### src/rtl/dmem_bridge.sv
// dmem_bridge: connects the core's memory-stage port to the single-port data bus.
// Stores are posted into a small write FIFO and drained onto the bus in order.
// Loads wait until every earlier posted store has completed on the bus.
//
// Handshakes:
//   Bus:  a transfer completes in the cycle where bus_req and bus_ack are both
//         high. While bus_req is high, bus_we/bus_addr/bus_wdata/bus_be stay
//         stable. bus_req never depends combinationally on bus_ack.
//   Core: a store is a single-cycle core_we pulse. It is never back-pressured;
//         when it cannot be queued it is dropped and reported.
//         A load holds core_re and core_addr until the one-cycle core_rvalid.
module dmem_bridge #(
  parameter int DEPTH = 4
) (
  input  logic        clk,
  input  logic        rst,
  input  logic [31:0] core_addr,
  input  logic [31:0] core_wdata,
  input  logic        core_we,
  input  logic [3:0]  core_wmask,
  input  logic        core_re,
  output logic [31:0] core_rdata,
  output logic        core_rvalid,
  output logic        bus_req,
  output logic        bus_we,
  output logic [31:0] bus_addr,
  output logic [31:0] bus_wdata,
  output logic [3:0]  bus_be,
  input  logic        bus_ack,
  input  logic [31:0] bus_rdata,
  output logic        misalign_err,
  output logic        wr_overflow,
  output logic        busy,
  output logic [1:0]  state_dbg
);

  localparam int AW = $clog2(DEPTH);

  typedef enum logic [1:0] {
    S_IDLE = 2'd0,
    S_WR   = 2'd1,
    S_RD   = 2'd2,
    S_RESP = 2'd3
  } state_t;

  typedef struct packed {
    logic [31:0] addr;
    logic [31:0] wdata;
    logic [3:0]  be;
  } entry_t;

  state_t        state;
  entry_t        mem [DEPTH];
  logic [AW-1:0] rd_ptr;
  logic [AW-1:0] wr_ptr;
  logic [AW-1:0] rd_ptr_inc;
  logic [AW:0]   count;
  logic [AW:0]   count_next;

  logic [1:0]    off;
  logic          st_mis;
  logic          ld_mis;
  logic          push_req;
  logic          push;
  logic          pop;
  logic          full;
  logic          overflow_hit;
  entry_t        push_entry;
  entry_t        head_after_pop;

  // Decode store/load alignment and FIFO push/pop decisions for this cycle.
  always_comb begin
    off            = core_addr[1:0];
    st_mis         = ((core_wmask == 4'b0011) && off[0]) ||
                     ((core_wmask == 4'b1111) && (off != 2'b00));
    ld_mis         = (core_wmask == 4'b1111) && (off != 2'b00);
    push_entry     = '0;
    push_entry.addr  = {core_addr[31:2], 2'b00};
    push_entry.wdata = core_wdata << {off, 3'b000};
    push_entry.be    = core_wmask << off;
    pop            = (state == S_WR) && bus_ack;
    full           = (count == (AW+1)'(DEPTH));
    push_req       = core_we && !st_mis;
    push           = push_req && (!full || pop);
    overflow_hit   = push_req && full && !pop;
    rd_ptr_inc     = rd_ptr + AW'(1);
    count_next     = count;
    case ({push, pop})
      2'b10:   count_next = count + (AW+1)'(1);
      2'b01:   count_next = count - (AW+1)'(1);
      default: count_next = count;
    endcase
    // Entry presented on the bus after a pop: the next stored entry, or the
    // store being pushed right now when the FIFO held only the popped one.
    head_after_pop = (count >= (AW+1)'(2)) ? mem[rd_ptr_inc] : push_entry;
  end

  // FIFO storage and pointers; the count changes only on push xor pop.
  always_ff @(posedge clk) begin
    if (rst) begin
      rd_ptr <= '0;
      wr_ptr <= '0;
      count  <= '0;
    end else begin
      if (push) begin
        mem[wr_ptr] <= push_entry;
        wr_ptr      <= wr_ptr + AW'(1);
      end
      if (pop) begin
        rd_ptr <= rd_ptr_inc;
      end
      count <= count_next;
    end
  end

  // Bus sequencing FSM with registered bus and core-side outputs.
  always_ff @(posedge clk) begin
    if (rst) begin
      state        <= S_IDLE;
      bus_req      <= 1'b0;
      bus_we       <= 1'b0;
      bus_addr     <= '0;
      bus_wdata    <= '0;
      bus_be       <= '0;
      core_rdata   <= '0;
      core_rvalid  <= 1'b0;
      misalign_err <= 1'b0;
      wr_overflow  <= 1'b0;
    end else begin
      misalign_err <= core_we && st_mis;
      core_rvalid  <= 1'b0;
      if (overflow_hit) begin
        wr_overflow <= 1'b1;
      end
      case (state)
        S_IDLE: begin
          if ((count != '0) || push) begin
            // Stores go out before any load seen in the same cycle.
            state     <= S_WR;
            bus_req   <= 1'b1;
            bus_we    <= 1'b1;
            bus_addr  <= (count != '0) ? mem[rd_ptr].addr  : push_entry.addr;
            bus_wdata <= (count != '0) ? mem[rd_ptr].wdata : push_entry.wdata;
            bus_be    <= (count != '0) ? mem[rd_ptr].be    : push_entry.be;
          end else if (core_re) begin
            if (ld_mis) begin
              misalign_err <= 1'b1;
              core_rdata   <= '0;
              core_rvalid  <= 1'b1;
              state        <= S_RESP;
            end else begin
              state     <= S_RD;
              bus_req   <= 1'b1;
              bus_we    <= 1'b0;
              bus_addr  <= {core_addr[31:2], 2'b00};
              bus_wdata <= '0;
              bus_be    <= 4'b1111;
            end
          end
        end
        S_WR: begin
          if (bus_ack) begin
            if (count_next == '0) begin
              state   <= S_IDLE;
              bus_req <= 1'b0;
              bus_we  <= 1'b0;
            end else begin
              bus_addr  <= head_after_pop.addr;
              bus_wdata <= head_after_pop.wdata;
              bus_be    <= head_after_pop.be;
            end
          end
        end
        S_RD: begin
          if (bus_ack) begin
            core_rdata  <= bus_rdata >> {off, 3'b000};
            core_rvalid <= 1'b1;
            bus_req     <= 1'b0;
            state       <= S_RESP;
          end
        end
        S_RESP: begin
          // core_re still belongs to the load just completed.
          state <= S_IDLE;
        end
        default: state <= S_IDLE;
      endcase
    end
  end

  assign busy      = (count != '0) || (state != S_IDLE);
  assign state_dbg = state;

endmodule
### config.mk
export PLATFORM = ihp-sg13g2
export DESIGN_NAME = dmem_bridge
export DESIGN_NICKNAME = d
export VERILOG_FILES = /design/src/rtl/dmem_bridge.sv
export SDC_FILE = /design/constraint.sdc
export NUM_CORES = 1
export LEC_CHECK = 0
export BUFFER_PORTS_ARGS = -buffer_cell sg13g2_buf_2
export CELL_PAD_IN_SITES_DETAIL_PLACEMENT = 0
export CELL_PAD_IN_SITES_GLOBAL_PLACEMENT = 1
export CORE_MARGIN = 25
export CORE_UTILIZATION = 40
export DETAILED_ROUTE_END_ITERATION = 10
export HOLD_SLACK_MARGIN = 0.12
export PLACE_DENSITY_LB_ADDON = 0.1
export REMOVE_ABC_BUFFERS = 1
export SETUP_SLACK_MARGIN = 0.05
export SLEW_MARGIN = 15
export SYNTH_ARGS = -nofsm -noshare
export SYNTH_HDL_FRONTEND = slang
export SYNTH_SLANG_ARGS = --single-unit
### constraint.sdc
create_clock -name clk -period 1.5 [get_ports clk]
set_input_delay 0.075 -clock clk [delete_from_list [all_inputs] [get_ports clk]]
set_output_delay 0.075 -clock clk [all_outputs]
set_load 0.02 [all_outputs]
### ihp-sg13g2_excerpts/config.mk
# Excerpt of ihp-sg13g2/config.mk
# The design's config.mk overrides what is set with ?=.
export DONT_USE_CELLS += \
sg13g2_lgcp_1 \
sg13g2_sighold \
sg13g2_slgcp_1 \
sg13g2_dfrbp_2
export CORE_MARGIN ?= 17.5
export PLACE_DENSITY ?= 0.65
export MIN_ROUTING_LAYER    ?= Metal2
export MAX_ROUTING_LAYER    ?= Metal5
### ihp-sg13g2_excerpts/tech.lef
# Excerpt of ihp-sg13g2/lef/sg13g2_tech.lef
LAYER Metal2
  TYPE ROUTING ;
  DIRECTION VERTICAL ;
  PITCH 0.48 ;
  WIDTH 0.20 ;
END Metal2
LAYER Metal3
  TYPE ROUTING ;
  DIRECTION HORIZONTAL ;
  PITCH 0.42 ;
  WIDTH 0.20 ;
END Metal3
LAYER Metal4
  TYPE ROUTING ;
  DIRECTION VERTICAL ;
  PITCH 0.48 ;
  WIDTH 0.20 ;
END Metal4
LAYER Metal5
  TYPE ROUTING ;
  DIRECTION HORIZONTAL ;
  PITCH 0.42 ;
  WIDTH 0.20 ;
END Metal5
# Excerpt of ihp-sg13g2/lef/sg13g2_stdcell.lef
SITE CoreSite
  CLASS CORE ;
  SIZE 0.48 BY 3.78 ;
END CoreSite
### ihp-sg13g2_excerpts/setRC.tcl
# Excerpt of ihp-sg13g2/setRC.tcl
# kohm/um and pF/um, for estimates until the routed wires are extracted.
set_layer_rc -layer Metal2 -resistance 2.53519E-03 -capacitance 1.69121E-04
set_layer_rc -layer Metal3 -resistance 1.54329E-03 -capacitance 1.82832E-04
set_layer_rc -layer Metal4 -resistance 6.31424E-04 -capacitance 1.66454E-04
set_layer_rc -layer Metal5 -resistance 6.84051E-04 -capacitance 8.57431E-05
set_wire_rc -signal -resistance 2.07259E-03 -capacitance 1.73072E-04
set_wire_rc -clock -resistance 2.48603E-03 -capacitance 1.44812E-04
### ihp-sg13g2_excerpts/cells.lib
/* An excerpt, not the whole library; the values are those that the flow read. Cells: for some kinds
   of gate, the type with the most total area after synthesis of run 1. It also covers part of the
   worst setup path after synthesis of run 1. Delay tables are given for some arcs of that path. Of
   an arc's conditions, only those that set its delay on the path are kept. Everything else is left
   out. */
/* ihp-sg13g2/lib/sg13g2_stdcell_typ_1p20V_25C.lib */
library (sg13g2_stdcell_typ_1p20V_25C) {
  delay_model : table_lookup;
  capacitive_load_unit (1,pf);
  leakage_power_unit : "1pW";
  time_unit : "1ns";
  voltage_unit : "1V";
  input_threshold_pct_fall : 50;
  input_threshold_pct_rise : 50;
  nom_temperature : 25;
  nom_voltage : 1.2;
  output_threshold_pct_fall : 50;
  output_threshold_pct_rise : 50;
  slew_lower_threshold_pct_fall : 20;
  slew_lower_threshold_pct_rise : 20;
  slew_upper_threshold_pct_fall : 80;
  slew_upper_threshold_pct_rise : 80;
  operating_conditions (sg13g2_stdcell_typ_1p20V_25C) {
    process : 1;
    temperature : 25;
    voltage : 1.2;
  }
  lu_table_template (TIMING_DELAY_7x7ds1) {
    variable_1 : input_net_transition;
    variable_2 : total_output_net_capacitance;
  }
  cell (sg13g2_buf_2) {
    area : 9.072;
    pin (X) {
      direction : "output";
      function : "A";
      timing () {
        related_pin : "A";
        timing_sense : positive_unate;
        timing_type : combinational;
        cell_rise (TIMING_DELAY_7x7ds1) {
          index_1 ("0.0186, 0.0966, 0.174, 0.3294, 0.6408, 1.263, 2.5074");
          index_2 ("0.001, 0.0468, 0.078, 0.1296, 0.216, 0.36, 0.6");
          values ( \
            "0.0560683, 0.126202, 0.169967, 0.241918, 0.362315, 0.562233, 0.895548", \
            "0.0935084, 0.164723, 0.20844, 0.280341, 0.400506, 0.601202, 0.934418", \
            "0.117733, 0.190429, 0.234213, 0.306203, 0.42641, 0.626761, 0.960431", \
            "0.152792, 0.229717, 0.272788, 0.344359, 0.46425, 0.664215, 0.997503", \
            "0.200937, 0.287749, 0.330368, 0.401223, 0.520785, 0.719891, 1.05289", \
            "0.26609, 0.368462, 0.411913, 0.48229, 0.601108, 0.800279, 1.13212", \
            "0.354724, 0.48041, 0.528316, 0.600564, 0.719995, 0.917843, 1.24889" \
          );
        }
      }
    }
    pin (A) {
      direction : "input";
      capacitance : 0.00261926;
    }
  }
  cell (sg13g2_buf_8) {
    area : 23.5872;
    cell_leakage_power : 692.69;
    pin (X) {
      direction : "output";
      function : "A";
    }
    pin (A) {
      direction : "input";
      capacitance : 0.00856578;
    }
  }
  cell (sg13g2_dfrbpq_1) {
    area : 48.9888;
    cell_leakage_power : 510.516;
    pin (Q) {
      direction : "output";
      function : "IQ";
    }
    pin (CLK) {
      direction : "input";
      capacitance : 0.00276968;
    }
    pin (D) {
      direction : "input";
      capacitance : 0.00141962;
    }
    pin (RESET_B) {
      direction : "input";
      capacitance : 0.00508666;
    }
    ff (IQ,IQN) {
      clear : "RESET_B'";
      clocked_on : "CLK";
      next_state : "D";
    }
  }
  cell (sg13g2_mux4_1) {
    area : 38.1024;
    cell_leakage_power : 464.975;
    pin (X) {
      direction : "output";
      function : "(A0*(!S0*!S1))+(A1*(S0*!S1))+(A2*(!S0*S1))+(A3*(S0*S1))";
      timing () {
        related_pin : "S0";
        timing_sense : negative_unate;
        timing_type : combinational;
        when : "(A2 * !A3 * S1)";
        cell_fall (TIMING_DELAY_7x7ds1) {
          index_1 ("0.0186, 0.0966, 0.174, 0.3294, 0.6408, 1.263, 2.5074");
          index_2 ("0.001, 0.0234, 0.039, 0.0648, 0.108, 0.18, 0.3");
          values ( \
            "0.194835, 0.275779, 0.316005, 0.376246, 0.473544, 0.633285, 0.898353", \
            "0.234428, 0.315231, 0.355565, 0.416041, 0.513167, 0.672991, 0.938279", \
            "0.259685, 0.3404, 0.380296, 0.440952, 0.538142, 0.697789, 0.963171", \
            "0.296848, 0.377372, 0.417106, 0.477745, 0.574825, 0.734406, 0.999884", \
            "0.352369, 0.433161, 0.472763, 0.533236, 0.630368, 0.789764, 1.05485", \
            "0.432988, 0.514317, 0.554269, 0.61458, 0.711835, 0.871289, 1.13639", \
            "0.545097, 0.628162, 0.66899, 0.729649, 0.827378, 0.987331, 1.25271" \
          );
        }
      }
    }
    pin (A0) {
      direction : "input";
      capacitance : 0.0027824;
    }
    pin (A1) {
      direction : "input";
      capacitance : 0.00275974;
    }
    pin (A2) {
      direction : "input";
      capacitance : 0.00278105;
    }
    pin (A3) {
      direction : "input";
      capacitance : 0.00284281;
    }
    pin (S0) {
      direction : "input";
      capacitance : 0.00824878;
    }
    pin (S1) {
      direction : "input";
      capacitance : 0.00501805;
    }
  }
  cell (sg13g2_nand2_1) {
    area : 7.2576;
    cell_leakage_power : 81.2456;
    pin (Y) {
      direction : "output";
      function : "!(A*B)";
    }
    pin (A) {
      direction : "input";
      capacitance : 0.00288593;
    }
    pin (B) {
      direction : "input";
      capacitance : 0.00297812;
    }
  }
  cell (sg13g2_nor3_1) {
    area : 9.072;
    pin (Y) {
      direction : "output";
      function : "!(A+B+C)";
      timing () {
        related_pin : "C";
        timing_sense : negative_unate;
        timing_type : combinational;
        cell_fall (TIMING_DELAY_7x7ds1) {
          index_1 ("0.0186, 0.0966, 0.174, 0.3294, 0.6408, 1.263, 2.5074");
          index_2 ("0.001, 0.0234, 0.039, 0.0648, 0.108, 0.18, 0.3");
          values ( \
            "0.0238641, 0.073307, 0.106512, 0.161756, 0.253213, 0.406276, 0.661392", \
            "0.0474234, 0.119443, 0.155677, 0.211543, 0.303687, 0.456569, 0.71159", \
            "0.0598103, 0.153787, 0.196343, 0.257812, 0.352501, 0.50582, 0.760773", \
            "0.0751983, 0.2049, 0.259877, 0.334762, 0.441658, 0.601925, 0.857949", \
            "0.0941247, 0.279164, 0.354322, 0.453758, 0.587643, 0.774778, 1.05012", \
            "0.113784, 0.379457, 0.488376, 0.625412, 0.808695, 1.04882, 1.38001", \
            "0.127289, 0.50184, 0.662337, 0.86494, 1.12072, 1.45502, 1.88945" \
          );
        }
      }
    }
    pin (A) {
      direction : "input";
      capacitance : 0.00301098;
    }
    pin (B) {
      direction : "input";
      capacitance : 0.00302226;
    }
    pin (C) {
      direction : "input";
      capacitance : 0.00289876;
    }
  }
  cell (sg13g2_o21ai_1) {
    area : 9.072;
    cell_leakage_power : 126.64;
    pin (Y) {
      direction : "output";
      function : "!((A1+A2)*B1)";
    }
    pin (A1) {
      direction : "input";
      capacitance : 0.00337155;
    }
    pin (A2) {
      direction : "input";
      capacitance : 0.0033406;
    }
    pin (B1) {
      direction : "input";
      capacitance : 0.00320963;
    }
  }
}
Use of the excerpt's cells after synthesis of run 1
{"lib_cell": "dfrbpq_1", "n": 378, "area_um2": 18517.8}
{"lib_cell": "mux4_1", "n": 140, "area_um2": 5334.3}
{"lib_cell": "nand2_1", "n": 209, "area_um2": 1516.8}
{"lib_cell": "o21ai_1", "n": 140, "area_um2": 1270.1}
{"lib_cell": "buf_8", "n": 42, "area_um2": 990.7}
{"lib_cell": "buf_2", "n": 43, "area_um2": 390.1}
{"lib_cell": "nor3_1", "n": 39, "area_um2": 353.8}
{"lib_cell": "other types (30)", "n": 861, "area_um2": 10910.5}
{"lib_cell": "total", "n": 1852, "area_um2": 39284.1}

Slew, load and delay along the worst setup path after synthesis of run 1
Ideal clock, no wire load.
{"block": "synth_launch", "path_type": "reg-to-reg", "launch_clk_at_ns": 0.0000}
{"lib_cell": "dfrbpq_1", "arc": "CLK -> Q", "edge_in_out": "rise -> rise", "input_transition_ns": 0.0000, "fanout": 1, "output_load_pF": 0.0027, "arc_delay_ns": 0.1522, "out_arrival_ns": 0.1522}
{"lib_cell": "buf_2", "arc": "A -> X", "edge_in_out": "rise -> rise", "input_transition_ns": 0.0235, "fanout": 3, "output_load_pF": 0.0100, "arc_delay_ns": 0.0722, "out_arrival_ns": 0.2244}
{"lib_cell": "buf_4", "arc": "A -> X", "edge_in_out": "rise -> rise", "input_transition_ns": 0.0326, "fanout": 10, "output_load_pF": 0.0832, "arc_delay_ns": 0.1457, "out_arrival_ns": 0.3701}
{"lib_cell": "buf_1", "arc": "A -> X", "edge_in_out": "rise -> rise", "input_transition_ns": 0.0973, "fanout": 10, "output_load_pF": 0.0983, "arc_delay_ns": 0.3582, "out_arrival_ns": 0.7283}
{"lib_cell": "mux4_1", "arc": "S0 -> X", "edge_in_out": "rise -> fall", "input_transition_ns": 0.4060, "fanout": 1, "output_load_pF": 0.0030, "arc_delay_ns": 0.3179, "out_arrival_ns": 1.0462}
{"lib_cell": "a22oi_1", "arc": "A2 -> Y", "edge_in_out": "fall -> rise", "input_transition_ns": 0.0467, "fanout": 1, "output_load_pF": 0.0026, "arc_delay_ns": 0.0814, "out_arrival_ns": 1.1276}
{"lib_cell": "and4_1", "arc": "D -> X", "edge_in_out": "rise -> rise", "input_transition_ns": 0.0735, "fanout": 1, "output_load_pF": 0.0030, "arc_delay_ns": 0.1667, "out_arrival_ns": 1.2942}
{"lib_cell": "nor3_1", "arc": "C -> Y", "edge_in_out": "rise -> fall", "input_transition_ns": 0.0389, "fanout": 1, "output_load_pF": 0.0014, "arc_delay_ns": 0.0311, "out_arrival_ns": 1.3253}
{"block": "synth_path_end", "arrival_time_ns": 1.3253, "required_time_ns": 1.3743, "setup_slack_ns": 0.0490}

==> results of run 1 <==
[area by class of cell]
type / instances / share of cell area, %
Sequential cell: 378 / 36.86
Multi-Input combinational cell: 1208 / 35.41
Timing Repair Buffer: 711 / 16.90
Tie cell: 380 / 5.487
Clock buffer: 58 / 5.234
Inverter: 10 / 0.1119
[metal layers]
layer | share of wire, % | vias to the layer above
Metal5 | 0 | -
Metal4 | 0.94 | 0
Metal1 | - | 8656
Metal2 | 55 | 7504
Metal3 | 44 | 140
[power by group]
group / internal [W] / switching, W / total [W]
Sequential: 0.0177 / 0.00135 / 0.0191
Combinational: 0.00583 / 0.00427 / 0.0101
Clock: 0.00562 / 0.00310 / 0.00873
[critical path, stage by stage, from the launching register on]
cell and delay (ns):
dfrbpq_1 0.19, buf_1 0.16, nor3_2 0.11, or2_1 0.17, nor4_2 0.21, buf_2 0.14, buf_8 0.09, buf_16 0.08
mux2_1 0.15
[flip-flops by register name, summed over array words and instances (netlist names), named ones only]
name          cells
wr_overflow       1
mem             264
core_rvalid       1
rd_ptr            2
bus_wdata        32
bus_be            4
state_dbg         2
count             3
misalign_err      1
core_rdata       32
wr_ptr            2
bus_addr         30
bus_req           1
bus_we            1
[layout by cell type (no fill, tap or decap), types with 37 or more instances in the layout]
cell           instances
a21oi_1               85
o21ai_1              140
a21o_1                37
buf_1                223
buf_4                 42
tiehi                378
dfrbpq_1             373
buf_8                 96
a22oi_1               83
mux2_1               250
nand3_1               62
dlygate4sd3_1         54
buf_16                70
nand2_1              208
buf_2                284
mux4_1               140
[metrics by stage]
stage / setup slack, ns / std cells / setup TNS, ns / util (%)
3_5_place_dp: -0.1963 / 2606 / -29.57 / 47.15
2_1_floorplan: -2.879 / 1976 / -676.64 / -
3_3_place_gp: -0.1682 / 2605 / -23.56 / 47.15
4_1_cts: 0.03678 / 2729 / 0 / 51.04
5_1_grt: -0.02385 / 2745 / -0.1716 / 51.89
6_report: 0.08478 / 2745 / 0 / 51.89
[path summary, 6_finish.rpt]
check	depth (start not counted)	slack [ns]	endpoint	start
max	8	0.08	mem[2][17]	count[0]
min	3	0.15	core_rdata[5]	rst
max reg2reg	8	0.08	mem[2][17]	count[0]
min reg2reg	2	0.29	bus_addr[29]	bus_addr[29]
[cell families (layout without fill, tap and decap cells)]
kind of cell	Yosys count	after routing	synth area share [%]
xor gates and xnor gates	7	7	0.2586
AOI/OAI and AO/OA	354	354	8.934
and+or+nand+nor	457	457	10.48
DFF	378	378	47.14
buffers and inverters	264	779	8.032
muxes	390	390	25.13
other	2	380	0.03695
[what timing repair did]
item / CTS / global route
hold buffers: 53 / 1
pin swaps: 15 / 51
gates resized for setup: 31 / 90
cloned: 0 / 0
endpoints found under the hold margin: 181 / 5
setup endpoints to repair: 114 / 292
setup buffers: 13 / 16
==> impl_metrics.yaml, run 1 <==
routing:
  metal4_length_um: 838
  wl_metal2_mm: 49.09
  wl_per_cell_um: 32.48
  first_pass_iters: 4
  totalWireLength_mm: 89.15
  dr_wl_metal3_mm: 39.22
  drcViolationCount: 0
  vias: 16300
  vias_per_cell: 5.938
  drt_iter0_drc: 648
  antenna_left: 0
global_route:
  antenna_found_initial: 0
  metal4_usage_pct: 0.04454
  grt_pass1_vias: 17492
  grt_pass1_wl_mm: 132.6
  busiest_layer: "Metal2"
  grtUsagemetal3_pct: 13.95
  grt_max_degree: 9
  use_metal2_pct: 21.12
  grt-ovfl-total: 0
  grt_usage_pct: 8.607
sta:
  finClkSkew_ns: 0.006741
  fmax_mhz: 706.6
  whs_ns: 0.1470
  worst_pin_slew_ns: 0.3538
  setup_viol: 0
  rsz0062_at_grt: "true"
  drv_fanout: 0
  hold_viol: 0
  relSlewSlack_pct: 85.89
  finalMaxSlewViolations: 0
  finalCriticalPeriod_ns: 1.415
  fin_crit_sh_pct: 94.35
floorplanning:
  die_width_um: 363.4
  core-area_mm2: 0.09686
  fp.dieH_um: 363.4
  n_tap_cell: 0
  start_util_pct: 40.56
  num_rows: 82
  ioPinCount: 213
  die-area_mm2: 0.1321
power:
  total_power_w: 0.03791
  power.density_mw_per_mm2: 754.1
  total_leakage_power_nw: 3284
  max-vdd-ir-drop_v: 0.02164
yosys:
  synthTopCellsByArea: "dfrbpq_1, mux4_1, mux2_1"
  yosysUniqueCellTypes: 37
  synth_top_area_cell: "dfrbpq_1"
  avgSynthCellArea_um2: 21.21
  yosys-top-cells-count: "dfrbpq_1, mux2_1, nand2_1"
  ys_seq_area_share_pct: 47.14
  yosys_register_bits: 378
  yosysMostFrequentCell: "dfrbpq_1"
  netlist_instances: 1852
  synth_top_area_share_pct: 47.14
  yosys_warnings: 1
  ys_dominant_reg_cell: "dfrbpq_1"
  netlist_area_mm2: 0.03929
critical_path:
  crit_fanout: 7
  cp-start-kind: "flop"
  setup.worst_path.class: "reg -> reg"
  end_kind: "flop"
  arrival_ns: 1.58
  worstPathRequired_ns: 1.67
placement:
  port_buffers: 210
  hpwl_mm: 68.24
  gp_congestion: 0.5125
  post_dp_cell_area_mm2: 0.04567
cells_and_area:
  n_antenna_cell: 0
  nFillCells: 5316
  final_area_mm2: 0.05026
  syn_to_final_growth_pct: 27.94
  finalNetCount: 2851
  multi_input_area_mm2: 0.01780
  layout-drive-gt1-share_pct: 19.56
  regArea_mm2: 0.01853
clock_tree:
  cts.clk_slew.worst_paths_ns: 0.03
  tritoncts: "done"
  cts-root-buf: "buf_16"
  cts.path.max_buffers: 3
  htree_levels: 3
  cts_made_buffers: 57
  cts_sinks: 378
  clk_latency_ns: 0.29
worst_hold_path:
  hold_class: "in -> reg"
run:
  drv_cap: 0
outcome:
  status: "finished, final reports clean"
Power figures use the tool's default switching activity.
==> inputs of run 2 (changes only) <==
--- a/config.mk
+++ b/config.mk
@@ -9,7 +9,7 @@
 export CELL_PAD_IN_SITES_DETAIL_PLACEMENT = 0
 export CELL_PAD_IN_SITES_GLOBAL_PLACEMENT = 1
 export CORE_MARGIN = 25
-export CORE_UTILIZATION = 40
+export CORE_UTILIZATION = 30
 export DETAILED_ROUTE_END_ITERATION = 10
 export HOLD_SLACK_MARGIN = 0.12
 export PLACE_DENSITY_LB_ADDON = 0.1
==> constraint.sdc (replaced) <==
create_clock -name clk -period 1.29 [get_ports clk]
set_input_delay 0.0645 -clock clk [delete_from_list [all_inputs] [get_ports clk]]
set_output_delay 0.0645 -clock clk [all_outputs]
set_load 0.02 [all_outputs]
==> impl_metrics.yaml, run 2 (same netlist as run 1, synthesis figures left out) <==
sta:
  timing.setup.tns_ns: -33.18
  drv_fanout: 0
  hold_viol: 0
  worst_pin_slew_ns: 0.3293
  fin_ws_ns: -0.1479
  relSlewSlack_pct: 86.87
  finClkSkew_ns: 0.01103
  fmax_mhz: 695.5
  fin_crit_sh_pct: 111.5
  rsz0062_at_grt: "true"
  setup_viol: 365
  finalMaxSlewViolations: 0
  whs_ns: 0.1819
  finalCriticalPeriod_ns: 1.438
run:
  drv_cap: 0
clock_tree:
  cts_made_buffers: 57
  cts.path.max_buffers: 3
  clk_latency_ns: 0.29
  cts.clk_slew.worst_paths_ns: 0.03
  tritoncts: "done"
  cts-root-buf: "buf_16"
  htree_levels: 3
  cts_sinks: 378
outcome:
  status: "complete, but fails checks"
  violations: "setup timing"
routing:
  drt_iter0_drc: 583
  drcViolationCount: 0
  first_pass_iters: 4
  antenna_left: 0
  totalWireLength_mm: 97.28
  wl_per_cell_um: 34.40
  vias: 16499
  vias_per_cell: 5.834
global_route:
  grt_pass1_wl_mm: 141.7
  grt_pass1_vias: 17885
  grt_max_degree: 9
  grt_usage_pct: 7.266
  grt-ovfl-total: 0
  antenna_found_initial: 1
critical_path:
  arrival_ns: 1.60
  end_kind: "flop"
  ff2ff_setup_slack_ns: -0.15
  crit_chain: "nand3b_1 -> nand2_2 -> nor3_2 -> buf_1 -> o21ai_1 -> and2_2 -> buf_8 -> buf_16 -> buf_16 -> a21o_1 -> and3_1"
  crit_fanout: 7
  cp-start-kind: "flop"
  setup.worst_path.class: "reg -> reg"
  critPathMaxStageDelay_ns: 0.18
  worstPathRequired_ns: 1.45
  worst_path_max_delay_cell: "dfrbpq_2"
  path_common_cell: "buf_16"
floorplanning:
  ioPinCount: 213
  fp.dieH_um: 411.9
  die_width_um: 411.9
  die-area_mm2: 0.1696
  start_util_pct: 30.27
  num_rows: 95
  core-area_mm2: 0.1298
  n_tap_cell: 0
placement:
  port_buffers: 210
  hpwl_mm: 74.94
  gp_congestion: 0.5188
cells_and_area:
  final_common_cell: "tiehi"
  largest_reg_flops: 264
  top_regs: "mem: 264 flops, bus_wdata: 32 flops, core_rdata: 32 flops"
  layout-drive-gt1-share_pct: 23.80
  nFillCells: 7663
  regMostFlops: "mem"
  syn_to_final_growth_pct: 39.81
  n_antenna_cell: 0
  layout_common_cells: "tiehi, dfrbpq_1, buf_2"
  finalNetCount: 2934
power:
  max-vdd-ir-drop_v: 0.01461
  total_leakage_power_nw: 5154
  power.density_mw_per_mm2: 834.8
worst_hold_path:
  hold_class: "in -> reg"
-- run 2: cell count changes in the layout (fill, tap and decap cells not counted), sizes merged --
cell,before,now
buf,715,785
dlygate4sd3,54,67
-- run 2: what timing repair did --
action	4_1_cts	5_1_grt
setup buffers	44	29
hold buffers	66	1
endpoints found under the setup margin	368	373
hold endpoints to repair	191	5
gates resized for setup	227	126
pin swaps	108	34
-- run 2: worst max-delay path: cells and delay by family, from the launching register on --
family	cells	cell delay [ns]
simple gates	5	0.55
flops	1	0.18
compound gates	2	0.21
buf+inv	4	0.35
-- run 2: final timing paths --
kind                                      end  cells after the start          start
worst max register to register  bus_wdata[16]                     11   state_dbg[1]
worst min register to register    bus_addr[5]                      2    bus_addr[5]
worst max-delay path            bus_wdata[16]                     11   state_dbg[1]
worst min-delay path               mem[2][10]                      4  core_wdata[6]
-- run 2: final cells by class --
cell class	instances	area [µm²]	area share [%]
sequential	378	18530	33.73
multi-input combinational	1208	18010	32.79
timing repair buffer	794	12950	23.57
tie	380	2758	5.021
clock buffer	58	2631	4.790
inverter	10	56.25	0.1024
-- run 2: per-layer routing --
layer | wire length, µm | share of wire, % | GRT usage, % | vias up
Metal3 | 43300 | 45 | 12.09 | 94
Metal5 | 14 | 0.014 | 0 | -
Metal4 | 526 | 0.54 | 0 | 2
Metal1 | - | - | - | 8838
Metal2 | 53430 | 55 | 17.46 | 7565
-- run 2: where the power goes --
group / internal [W] / switching (W)
registers: 0.0206 / 0.00162
clock network: 0.00654 / 0.00369
logic: 0.00804 / 0.00534
-- run 2: through the flow --
step	util, %	total power (W)	worst slack, ns	cells	cell area, µm²
after detailed placement	36.31	0.03408	-0.4751	2647	47130
after global routing	42.32	0.04791	-0.2730	2828	54930
after CTS	41.41	0.04570	-0.1843	2808	53750
after global placement	36.31	0.03398	-0.4595	2647	47130
final	42.32	0.04585	-0.1479	2828	54930
after floorplan	-	0.02931	-3.089	1976	38930
==> inputs of run 3 (changes only) <==
--- a/config.mk
+++ b/config.mk
@@ -10,10 +10,10 @@
 export CELL_PAD_IN_SITES_GLOBAL_PLACEMENT = 1
 export CORE_MARGIN = 25
 export CORE_UTILIZATION = 30
+export CTS_BUF_LIST = sg13g2_buf_2
 export DETAILED_ROUTE_END_ITERATION = 10
 export HOLD_SLACK_MARGIN = 0.12
 export PLACE_DENSITY_LB_ADDON = 0.1
-export REMOVE_ABC_BUFFERS = 1
 export SETUP_SLACK_MARGIN = 0.05
 export SLEW_MARGIN = 15
 export SYNTH_ARGS = -nofsm -noshare
==> impl_metrics.yaml, run 3 (same netlist as run 1, synthesis figures left out) <==
clock_tree:
  cts_sinks: 378
  clk_latency_ns: 0.68
  cts.path.max_buffers: 3
  tritoncts: "done"
  cts-root-buf: "buf_2"
  cts.clk_slew.worst_paths_ns: 0.06
  cts_made_buffers: 119
  htree_levels: 4
cells_and_area:
  largest_reg_flops: 264
  final_common_cell: "buf_2"
  regMostFlops: "mem"
  final_area_mm2: 0.05542
  syn_to_final_growth_pct: 41.07
  n_antenna_cell: 0
  finalNonFillerCells: 3060
  layout_common_cells: "buf_2, tiehi, dfrbpq_1"
  layout-drive-gt1-share_pct: 24.18
  finalNetCount: 3111
  top_regs: "mem: 264 flops, bus_wdata: 32 flops, core_rdata: 32 flops"
sta:
  hold_viol: 0
  finalMaxSlewViolations: 0
  whs_ns: 0.2381
  finClkSkew_ns: 0.03044
  worst_pin_slew_ns: 0.3482
  finalCriticalPeriod_ns: 1.634
  relSlewSlack_pct: 86.11
  fin_ws_ns: -0.3443
  rsz0062_at_grt: "true"
  fmax_mhz: 611.9
  fin_crit_sh_pct: 126.7
  setup_viol: 370
  drv_fanout: 1
critical_path:
  arrival_ns: 2.17
  crit_fanout: 8
  cp-start-kind: "primary input"
  setup.worst_path.class: "in -> reg"
  end_kind: "flop"
  worstPathRequired_ns: 1.82
floorplanning:
  num_rows: 95
  die-area_mm2: 0.1696
  fp.dieH_um: 411.9
  n_tap_cell: 0
  core-area_mm2: 0.1298
  ioPinCount: 213
  start_util_pct: 30.27
  die_width_um: 411.9
run:
  drv_cap: 0
global_route:
  grt-ovfl-total: 0
  grt_pass1_vias: 18767
  grt_pass1_wl_mm: 147.0
  grtUsagemetal3_pct: 12.68
  use_metal2_pct: 18.18
  antenna_found_initial: 2
  grt_usage_pct: 7.623
  grt_max_degree: 17
  busiest_layer: "Metal2"
  metal4_usage_pct: 0.1472
placement:
  gp_congestion: 0.5124
  port_buffers: 210
  hpwl_mm: 76.41
  place_inst: 2617
  post_dp_cell_area_mm2: 0.04645
power:
  power.density_mw_per_mm2: 741.5
  max-vdd-ir-drop_v: 0.01741
  total_leakage_power_nw: 5085
worst_hold_path:
  hold_class: "in -> reg"
outcome:
  violations: "fanout limit, setup timing"
  status: "complete, but fails checks"
routing:
  totalWireLength_mm: 102.9
  wl_per_cell_um: 33.61
  antenna_left: 0
  first_pass_iters: 4
  drt_iter0_drc: 794
  vias: 17735
  vias_per_cell: 5.796
  drcViolationCount: 0
run 3: critical path, cell delays in order:
cell and delay, ns:
dlygate4sd3_1 0.39, buf_2 0.10, nand2_1 0.07, dlygate4sd3_1 0.45, o21ai_1 0.15, buf_8 0.12, mux2_1 0.17, a21oi_2 0.12
buf_8 0.14, buf_1 0.16, and4_1 0.19, nor3_2 0.03
run 3: final timing paths:
kind | start | end | slack, ns | depth (start not counted)
max | core_wmask[1] | bus_addr[22] | -0.34 | 12
min | rst | wr_ptr[1] | 0.24 | 4
max reg2reg | state_dbg[0] | core_rdata[21] | -0.28 | 14
min reg2reg | bus_addr[8] | bus_addr[8] | 0.29 | 2
run 3: cell type report:
| cell class | count | area [µm²] |
|---|---|---|
| clock buffer | 129 | 1170 |
| clock inverter | 46 | 255.8 |
| fill | 7756 | 74370 |
| inverter | 10 | 56.25 |
| multi-input combinational | 1208 | 18070 |
| sequential | 378 | 18530 |
| tie | 380 | 2758 |
| timing repair buffer | 909 | 14580 |
run 3: power breakdown:
group          internal (W)  switching [W]  total [W]
Sequential           0.0205        0.00160     0.0221
Combinational       0.00818        0.00547     0.0137
Clock               0.00205        0.00329    0.00534
Total                0.0307         0.0104     0.0411
run 3: what timing repair did:
| action | in CTS | in global routing |
|---|---|---|
| hold buffers | 159 | 27 |
| endpoints found under the hold margin | 374 | 32 |
| setup endpoints to repair | 369 | 418 |
| pin swaps | 27 | 109 |
| setup buffers | 45 | 55 |
| gates resized for setup | 149 | 233 |
run 3: stage by stage:
stage	total power [W]	TNS (ns)	setup WS [ns]	util (%)
floorplan	0.02977	-20.40	-0.1306	-
global placement	0.03361	-103.22	-0.3962	35.78
detailed placement	0.03372	-101.23	-0.4104	35.79
CTS	0.04000	-61.80	-0.3263	40.32
global route	0.04319	-115.20	-0.4637	42.70
finish	0.04109	-78.56	-0.3443	42.70
run 3: per-layer routing:
metal	up-vias	wire (µm)	part of all wire, %
Metal3	279	45880	45
Metal5	-	64	0.062
Metal2	8245	54340	53
Metal4	9	2576	2.5
Metal1	9202	-	-
